<file path="config.mk">
export PLATFORM = ihp-sg13g2
export DESIGN_NAME = nios_base_sysid_rd_timer
export DESIGN_NICKNAME = d
export VERILOG_FILES = /design/src/rtl/nios_base_sysid_rd_timer.sv
export SDC_FILE = /design/constraint.sdc
export NUM_CORES = 1
export LEC_CHECK = 0
export BUFFER_PORTS_ARGS = -buffer_cell sg13g2_buf_4
export CORE_AREA = 24 24 87 90
export CTS_CLUSTER_DIAMETER = 100
export DETAILED_ROUTE_END_ITERATION = 10
export DIE_AREA = 0 0 111 114
export SLEW_MARGIN = 20
export SYNTH_ARGS = -nofsm -noshare
export SYNTH_HDL_FRONTEND = slang
export SYNTH_SLANG_ARGS = --single-unit
</file>
<file path="constraint.sdc">
create_clock -name clock -period 0.8 [get_ports clock]
set_input_delay 0 -clock clock [delete_from_list [all_inputs] [get_ports clock]]
set_output_delay 0 -clock clock [all_outputs]
set_load 0.01 [all_outputs]
</file>
<file path="src/rtl/nios_base_sysid_rd_timer.sv">
// Loadable 3-bit down-counter timing the read-latency wait; expired is high
// once the count has reached zero.
module nios_base_sysid_rd_timer (
  input  logic       clock,
  input  logic       reset_n,
  input  logic       load,
  input  logic [2:0] load_val,
  output logic       expired
);

  logic [2:0] count;

  always_ff @(posedge clock or negedge reset_n) begin
    if (!reset_n) begin
      count <= '0;
    end else if (load) begin
      count <= load_val;
    end else if (count != 3'd0) begin
      count <= count - 3'd1;
    end
  end

  assign expired = (count == 3'd0);

endmodule

</file>
==> results of run 1 <==
worst register-to-register path: cells and delay by family (launching register included):
kind               cells  stage delay (ps)
DFF                    1              230
and+or+nand+nor        2              130
AOI/OAI and AO/OA      1               80
report_power, final:
group          internal (mW)  switching (mW)
sequential             0.219          0.0135
combinational         0.0278          0.0164
clock                 0.0768          0.0471
total                  0.324          0.0771
layout make-up:
class,count,area (µm²)
Multi-Input combinational cell,11,112
Timing Repair Buffer,6,87.1
Fill cell,303,3420
Sequential cell,3,147
Clock buffer,3,27.2
Inverter,1,5.44
Clock inverter,1,5.44
path summary, 6_finish.rpt:
check	from	endpoint	slack, ps	cells after the start
setup / recovery	count[0]$_DFFE_PN0P_	expired	180	2
max in group asynchronous	reset_n	count[1]$_DFFE_PN0P_	730	1
hold reg to reg	count[2]$_DFFE_PN0P_	count[1]$_DFFE_PN0P_	330	2
min in group asynchronous	reset_n	count[0]$_DFFE_PN0P_	50	1
hold / removal	load_val[2]	count[2]$_DFFE_PN0P_	30	3
setup reg to reg	count[1]$_DFFE_PN0P_	count[0]$_DFFE_PN0P_	250	3
through the flow:
step | area (µm²) | setup WS, ps | util, % | total power [mW] | hold slack, ps
global placement | 352 | 256 | 9.26 | 0.279 | 177
CTS | 385 | 165 | 10.1 | 0.407 | 26.8
floorplan | 265 | 288 | - | 0.251 | 80.9
global route | 385 | 102 | 10.1 | 0.425 | 39.0
finish | 385 | 183 | 10.1 | 0.401 | 32.9
detailed placement | 352 | 247 | 9.26 | 0.280 | 172
cell families (layout without fill, tap and decap cells):
family | after synthesis | count (layout) | synth area share, %
AO/OA/AOI/OAI | 5 | 5 | 19.2
buffers and inverters | 1 | 11 | 2.06
flip-flops | 3 | 3 | 55.5
AND/OR/NAND/NOR | 6 | 6 | 23.3
cell usage in the layout, fill, tap and decap left out, drive strengths merged:
cell type | Yosys | layout
a21o | 1 | 1
a21oi | 1 | 1
a22oi | 1 | 1
buf | 0 | 9
dfrbpq | 3 | 3
inv | 1 | 2
nand2 | 2 | 2
nor2 | 2 | 2
nor3 | 2 | 2
o21ai | 2 | 2
per-layer routing:
| metal | vias to the layer above | share of wire [%] |
|---|---|---|
| Metal5 | - | 0 |
| Metal3 | 0 | 50 |
| Metal2 | 53 | 49 |
| Metal4 | 0 | 0 |
| Metal1 | 74 | - |
==> Flow_metrics.wiki, run 1 <==
{| class="wikitable"
! Metric !! Value
|-
| Lkg Pwr || 212 nW
|-
| Maximum resistive drop on vdd || 3770 µV
|-
| Routability congestion estimate || 0.468
|-
| Via/cell ratio || 5.08
|-
| DP Cell Count || 21
|-
| Sum of routed wire length over all layers || 617 µm
|-
| Critical-path top delay cell || sg13g2_dfrbpq_1
|-
| Number of DRC violations after detailed routing || 0
|-
| Commonest register cell after synthesis || sg13g2_dfrbpq_1
|-
| Worst clock skew on the final layout || 2.02 ps
|-
| Total global routing track utilization || 0.904%
|-
| Global-route Metal3 utilization || 1.51%
|-
| Grt total ovfl || 0
|-
| Max-fanout violation count || 0
|-
| Register containing the most flip-flops in the final layout || count
|-
| Synthesized netlist cell count || 15
|-
| Area enclosed by the die boundary || 0.0127 mm²
|-
| Proportion of layout cells with a drive suffix above 1 || 48.0%
|-
| Via total after detailed routing || 127
|-
| Largest stage delay on the critical path || 220 ps
|-
| Achievable frequency || 1620 MHz
|-
| Grt Metal2 use || 2.20%
|-
| Number of flip-flops under the largest register name || 3
|-
| Crit share post-route || 77.1%
|-
| Setup repair after global routing missed its margin || no
|-
| Outcome || complete, no violations
|-
| Worst min-delay path class || input port to flop
|-
| Max-cap viol count || 0
|-
| Cell area power density || 1040 mW/mm²
|-
| Path type of the worst setup path || flop to output pin
|-
| Clock tree from TritonCTS || done
|-
| Overall die width || 111 µm
|-
| Hold buffer count at cts || 0
|-
| Count of final setup violators || 0
|-
| Sequential share of the synthesized area || 55.5%
|-
| Clock Pin Slew Worst Setup and Hold Paths || 30 ps
|-
| Number of H-tree levels || 1
|-
| Library cell with the largest summed area after synthesis || sg13g2_dfrbpq_1
|-
| Post-synth top area share || 55.5%
|-
| Post-route insts no fill || 25
|-
| CTS Root Cell || sg13g2_buf_2
|-
| Most common cell in the netlist || sg13g2_dfrbpq_1
|-
| Average detailed-routed wire length per instance || 24.7 µm
|-
| Layer with the highest usage after global routing || Metal2
|-
| Pin count of the biggest net entering global routing || 7
|-
| Ranking of synthesized cells by area || sg13g2_dfrbpq_1 55%, sg13g2_nor2_2 8.2%, sg13g2_o21ai_1 6.9%
|-
| Growth of design area from synthesis to finish || 45.2%
|-
| Wire length of the first global-routing pass || 1040 µm
|-
| CP Max Fanout || 5
|-
| Worst Max-Slew Pin Slew || 112 ps
|-
| # nets final || 32
|-
| Area of the mapped netlist || 265 µm²
|-
| Number of gates given a new drive strength after cts || 0
|-
| Area inside the core boundary || 0.00380 mm²
|-
| Die Height || 114 µm
|-
| HPWL after detailed placement || 515 µm
|-
| Minimum clock period after layout || 617 ps
|-
| Metal4 Usage GRT || 0%
|-
| Number of buffers inserted by post-CTS setup repair || 0
|-
| Antenna violations before repair || 0
|-
| Data arrival time of the critical path || 620 ps
|-
| Critical path's top delay family || flip-flops
|-
| Relative slew slack || 95.5%
|-
| Clock latency on the worst-skew pair || 130 ps
|-
| Violation count after the first detailed-route iteration || 3
|-
| Yosys warning count || 1
|-
| CTS max path bufs || 2
|-
| Count of inserted antenna diode cells || 0
|-
| Metal4 WL post-DR || 0 µm
|-
| Aggregate negative setup slack || 0 ps
|-
| Total number of placement rows || 16
|-
| Critical path endpoint category || output pin
|-
| Syn nets || 21
|-
| Post-route ant nets || 0
|-
| Post-synthesis area per instance || 17.7 µm²
|-
| PortBufs || 6
|-
| Data required time at the worst endpoint || 800 ps
|-
| Metal3 routed WL || 311 µm
|-
| Cts bufs inserted || 3
|-
| Metal2 wire length || 305 µm
|-
| TAP cells || 0
|-
| Num ports || 7
|-
| Library cells used by synthesis || 10
|-
| First-pass iteration count of the detailed router || 2
|-
| Critical Path Start Type || flop
|-
| Ordered cell list for the critical path || nor3_1, buf_4
|-
| Commonest cells in the synthesized netlist || 3 x sg13g2_dfrbpq_1, 2 x sg13g2_nand2_1, 2 x sg13g2_nor2_2, 2 x sg13g2_o21ai_1
|-
| Count of pins over their slew limit || 0
|-
| Final hold violations || 0
|-
| Number of buffers and inverters on the critical path || 1
|-
| TritonCTS sink count || 3
|-
| Initial core utilization || 6.97%
|-
| Largest regs || count (3)
|-
| Total of flip-flops plus latches after synthesis || 3
|-
| Number of global-route vias before repair || 159
|}
Power figures use the tool's default switching activity.
==> inputs of run 2 (changes only) <==
- ABC_AREA: default -> 1
==> run 2 against run 1 <==
Worst setup slack worse by 14 ps; first-iteration DRC count is 100% lower; synthesized cell count grew 40%; core utilization is 0.76 points higher; total power increased by 0.95%.
==> Flow_metrics.wiki, run 2 <==
{| class="wikitable"
! Metric !! Value
|-
| Outcome || complete, no violations
|-
| Yosys warning count || 1 (unchanged)
|-
| Achievable frequency || 1580 MHz (-2.2%)
|-
| Largest stage delay on the critical path || 210 ps (about the same)
|-
| Via/cell ratio || 4.81 (-5.4%)
|-
| Number of global-route vias before repair || 166 (+4.4%)
|-
| Maximum resistive drop on vdd || 9800 µV (+160%)
|-
| Psw || 0.0794 mW (+3.1%)
|-
| Cts bufs inserted || 3 (unchanged)
|-
| First-pass iteration count of the detailed router || 1 (-1)
|-
| Sequential share of the synthesized area || 50.0% (-5.5 points)
|-
| Wire length of the first global-routing pass || 1030 µm (-1.4%)
|-
| Die Height || 114 µm (unchanged)
|-
| Post-route ant nets || 0 (unchanged)
|-
| Post-route insts no fill || 31 (+24%)
|-
| Critical Path Start Type || flop
|-
| Post-layout utilization of the core || 10.9% (+0.76 points)
|-
| Metal2 wire length || 239 µm (-22%)
|-
| Proportion of layout cells with a drive suffix above 1 || 38.7% (-9.3 points)
|-
| Number of DRC violations after detailed routing || 0 (unchanged)
|-
| HPWL after detailed placement || 534 µm (+3.7%)
|-
| Grt total ovfl || 0 (unchanged)
|-
| Internal Power || 0.325 mW (+0.45%)
|-
| Count of final setup violators || 0 (unchanged)
|-
| Sequential fraction of design power || 56.7% (-1.3 points)
|-
| Area post-placement || 381 µm² (+8.2%)
|-
| Via total after detailed routing || 149 (+17%)
|-
| TritonCTS sink count || 3 (unchanged)
|-
| Register containing the most flip-flops in the final layout || count
|-
| Share of total power consumed by net switching || 19.6% (+0.40 points)
|-
| Num ports || 7 (unchanged)
|-
| Total number of placement rows || 16 (unchanged)
|-
| DP Cell Count || 27 (+29%)
|-
| Relative slew slack || 96.2% (+0.64 points)
|-
| CP Max Fanout || 4 (-1)
|-
| Number of gates given a new drive strength after cts || 0 (unchanged)
|-
| Final instance area || 414 µm² (+7.5%)
|-
| Synthesized netlist cell count || 21 (+6)
|-
| Count of pins over their slew limit || 0 (unchanged)
|-
| Worst reg2reg setup slack || 240 ps (about the same)
|-
| CTS Root Cell || sg13g2_buf_2
|-
| Area of the mapped netlist || 294 µm² (+11%)
|-
| Violation count after the first detailed-route iteration || 0 (-3)
|-
| Critical path endpoint category || output pin
|-
| Total of flip-flops plus latches after synthesis || 3 (unchanged)
|-
| Overall die width || 111 µm (unchanged)
|-
| Metal4 WL post-DR || 0 µm (unchanged)
|-
| Commonest register cell after synthesis || sg13g2_dfrbpq_1
|-
| Most frequent standard cell in the layout excluding fill and tap cells || sg13g2_nand2_1
|-
| Smallest setup slack after layout || 169 ps (-14.1 ps)
|-
| Number of H-tree levels || 1 (unchanged)
|-
| Total design power || 0.405 mW (+0.95%)
|-
| Number of buffers inserted by post-CTS setup repair || 0 (unchanged)
|-
| Clock tree from TritonCTS || done
|-
| Area enclosed by the die boundary || 0.0127 mm² (unchanged)
|-
| Data arrival time of the critical path || 630 ps (about the same)
|-
| # nets final || 38 (+19%)
|-
| Number of buffers and inverters on the critical path || 2 (+1)
|-
| Worst clock skew on the final layout || 0.440 ps (-1.58 ps)
|-
| Commonest cells in the synthesized netlist || 7 x sg13g2_nand2_1, 3 x sg13g2_dfrbpq_1, 3 x sg13g2_inv_1
|-
| Library cell with the largest summed area after synthesis || sg13g2_dfrbpq_1
|-
| Worst hold margin || 32.3 ps (-0.639 ps)
|-
| Post-placement worst setup slack || 242 ps (-5.00 ps)
|-
| Sum of routed wire length over all layers || 634 µm (+2.8%)
|-
| Aggregate negative setup slack || 0 ps (unchanged)
|-
| Clock share of power || 30.5% (-0.4 points)
|-
| Post-synth top area share || 50.0% (-5.5 points)
|-
| Setup repair after global routing missed its margin || no
|-
| Initial core utilization || 7.73% (+0.76 points)
|-
| Gate power share || 12.8% (+1.8 points)
|-
| Total global routing track utilization || 0.920% (+0.016 points)
|-
| CTS max path bufs || 2 (unchanged)
|-
| TAP cells || 0 (unchanged)
|-
| Top library cells by usage in the layout, fill and taps aside || 7 x sg13g2_nand2_1, 6 x sg13g2_buf_4, 4 x sg13g2_inv_1
|-
| Syn nets || 27 (+29%)
|-
| Clock latency on the worst-skew pair || 130 ps (about the same)
|-
| PortBufs || 6 (unchanged)
|-
| Worst Max-Slew Pin Slew || 96.3 ps (-16.0 ps)
|-
| Largest regs || count (3)
|-
| Post-synthesis area per instance || 14.0 µm² (-21%)
|-
| Critical path's top delay family || flip-flops
|-
| Clock Pin Slew Worst Setup and Hold Paths || 30 ps (about the same)
|-
| Ranking of synthesized cells by area || sg13g2_dfrbpq_1 50%, sg13g2_nand2_1 17%, sg13g2_inv_1 5.6%
|-
| Antenna violations before repair || 0 (unchanged)
|-
| Routability congestion estimate || 0.503 (+7.5%)
|-
| Max-fanout violation count || 0 (unchanged)
|-
| Hold buffer count at cts || 0 (unchanged)
|-
| Max-cap viol count || 0 (unchanged)
|-
| Minimum clock period after layout || 631 ps (+14.1 ps)
|-
| Pin count of the biggest net entering global routing || 6 (-1)
|-
| Ordered cell list for the critical path || nor2_2, nand2_2, inv_1, buf_4
|-
| Number of flip-flops under the largest register name || 3 (unchanged)
|-
| Critical-path top delay cell || sg13g2_dfrbpq_1
|-
| Average detailed-routed wire length per instance || 20.5 µm (-17%)
|-
| Crit share post-route || 78.9% (+1.8 points)
|-
| Most common cell in the netlist || sg13g2_nand2_1
|-
| Area inside the core boundary || 0.00380 mm² (unchanged)
|-
| Cell area power density || 979 mW/mm² (-6.1%)
|-
| Lkg Pwr || 211 nW (-0.39%)
|-
| Path type of the worst setup path || flop to output pin
|-
| Final hold violations || 0 (unchanged)
|-
| Data required time at the worst endpoint || 800 ps (about the same)
|-
| Worst min-delay path class || input port to flop
|-
| Library cells used by synthesis || 10 (unchanged)
|-
| Fill cells || 300 (-0.99%)
|-
| Count of inserted antenna diode cells || 0 (unchanged)
|-
| Metal3 routed WL || 395 µm (+27%)
|-
| Growth of design area from synthesis to finish || 40.7%
|}
==> run 2: final cells by class <==
type / count / area, µm² / share of cell area, %
Sequential cell: 3 / 147 / 35.5
Inverter: 3 / 16.3 / 3.95
Clock inverter: 1 / 5.44 / 1.32
Timing Repair Buffer: 6 / 87.1 / 21.1
Multi-Input combinational cell: 15 / 131 / 31.6
Clock buffer: 3 / 27.2 / 6.58
==> run 2: worst reg2reg max path: stages, from the launching register on <==
cell and delay, ps:
sg13g2_dfrbpq_1 210, sg13g2_nor2_2 90, sg13g2_nand2_2 60, sg13g2_nand2_1 40
sg13g2_nand2_1 40
==> run 2: logic make-up after synthesis <==
group | count (synthesis) | synth area share [%]
AND/OR/NAND/NOR | 14 | 41.4
flip-flops | 3 | 50.0
buffers and inverters | 3 | 5.56
AO/OA/AOI/OAI | 1 | 3.09
==> run 2: power groups by stage <==
stage | combinational (mW) | sequential, mW | clock [mW]
after floorplan | 0.0254 | 0.229 | 0
after global placement | 0.0511 | 0.229 | 0
after detailed placement | 0.0525 | 0.231 | 0
after CTS | 0.0527 | 0.229 | 0.127
after global routing | 0.0586 | 0.231 | 0.140
final | 0.0520 | 0.229 | 0.123
==> run 2: final timing paths <==
kind / endpoint / depth (start not counted) / from
max: expired / 4 / count[0]$_DFFE_PN0P_
min: count[0]$_DFFE_PN0P_ / 3 / load_val[0]
max reg2reg: count[0]$_DFFE_PN0P_ / 4 / count[0]$_DFFE_PN0P_
min reg2reg: count[2]$_DFFE_PN0P_ / 2 / count[2]$_DFFE_PN0P_
max in group asynchronous: count[2]$_DFFE_PN0P_ / 1 / reset_n
min in group asynchronous: count[0]$_DFFE_PN0P_ / 1 / reset_n
==> run 2: routing by layer <==
layer	vias to the layer above	track usage (%)	share of wire, %
Metal2	63	1.35	38
Metal1	86	-	-
Metal5	-	0	0
Metal3	0	2.19	62
Metal4	0	0	0
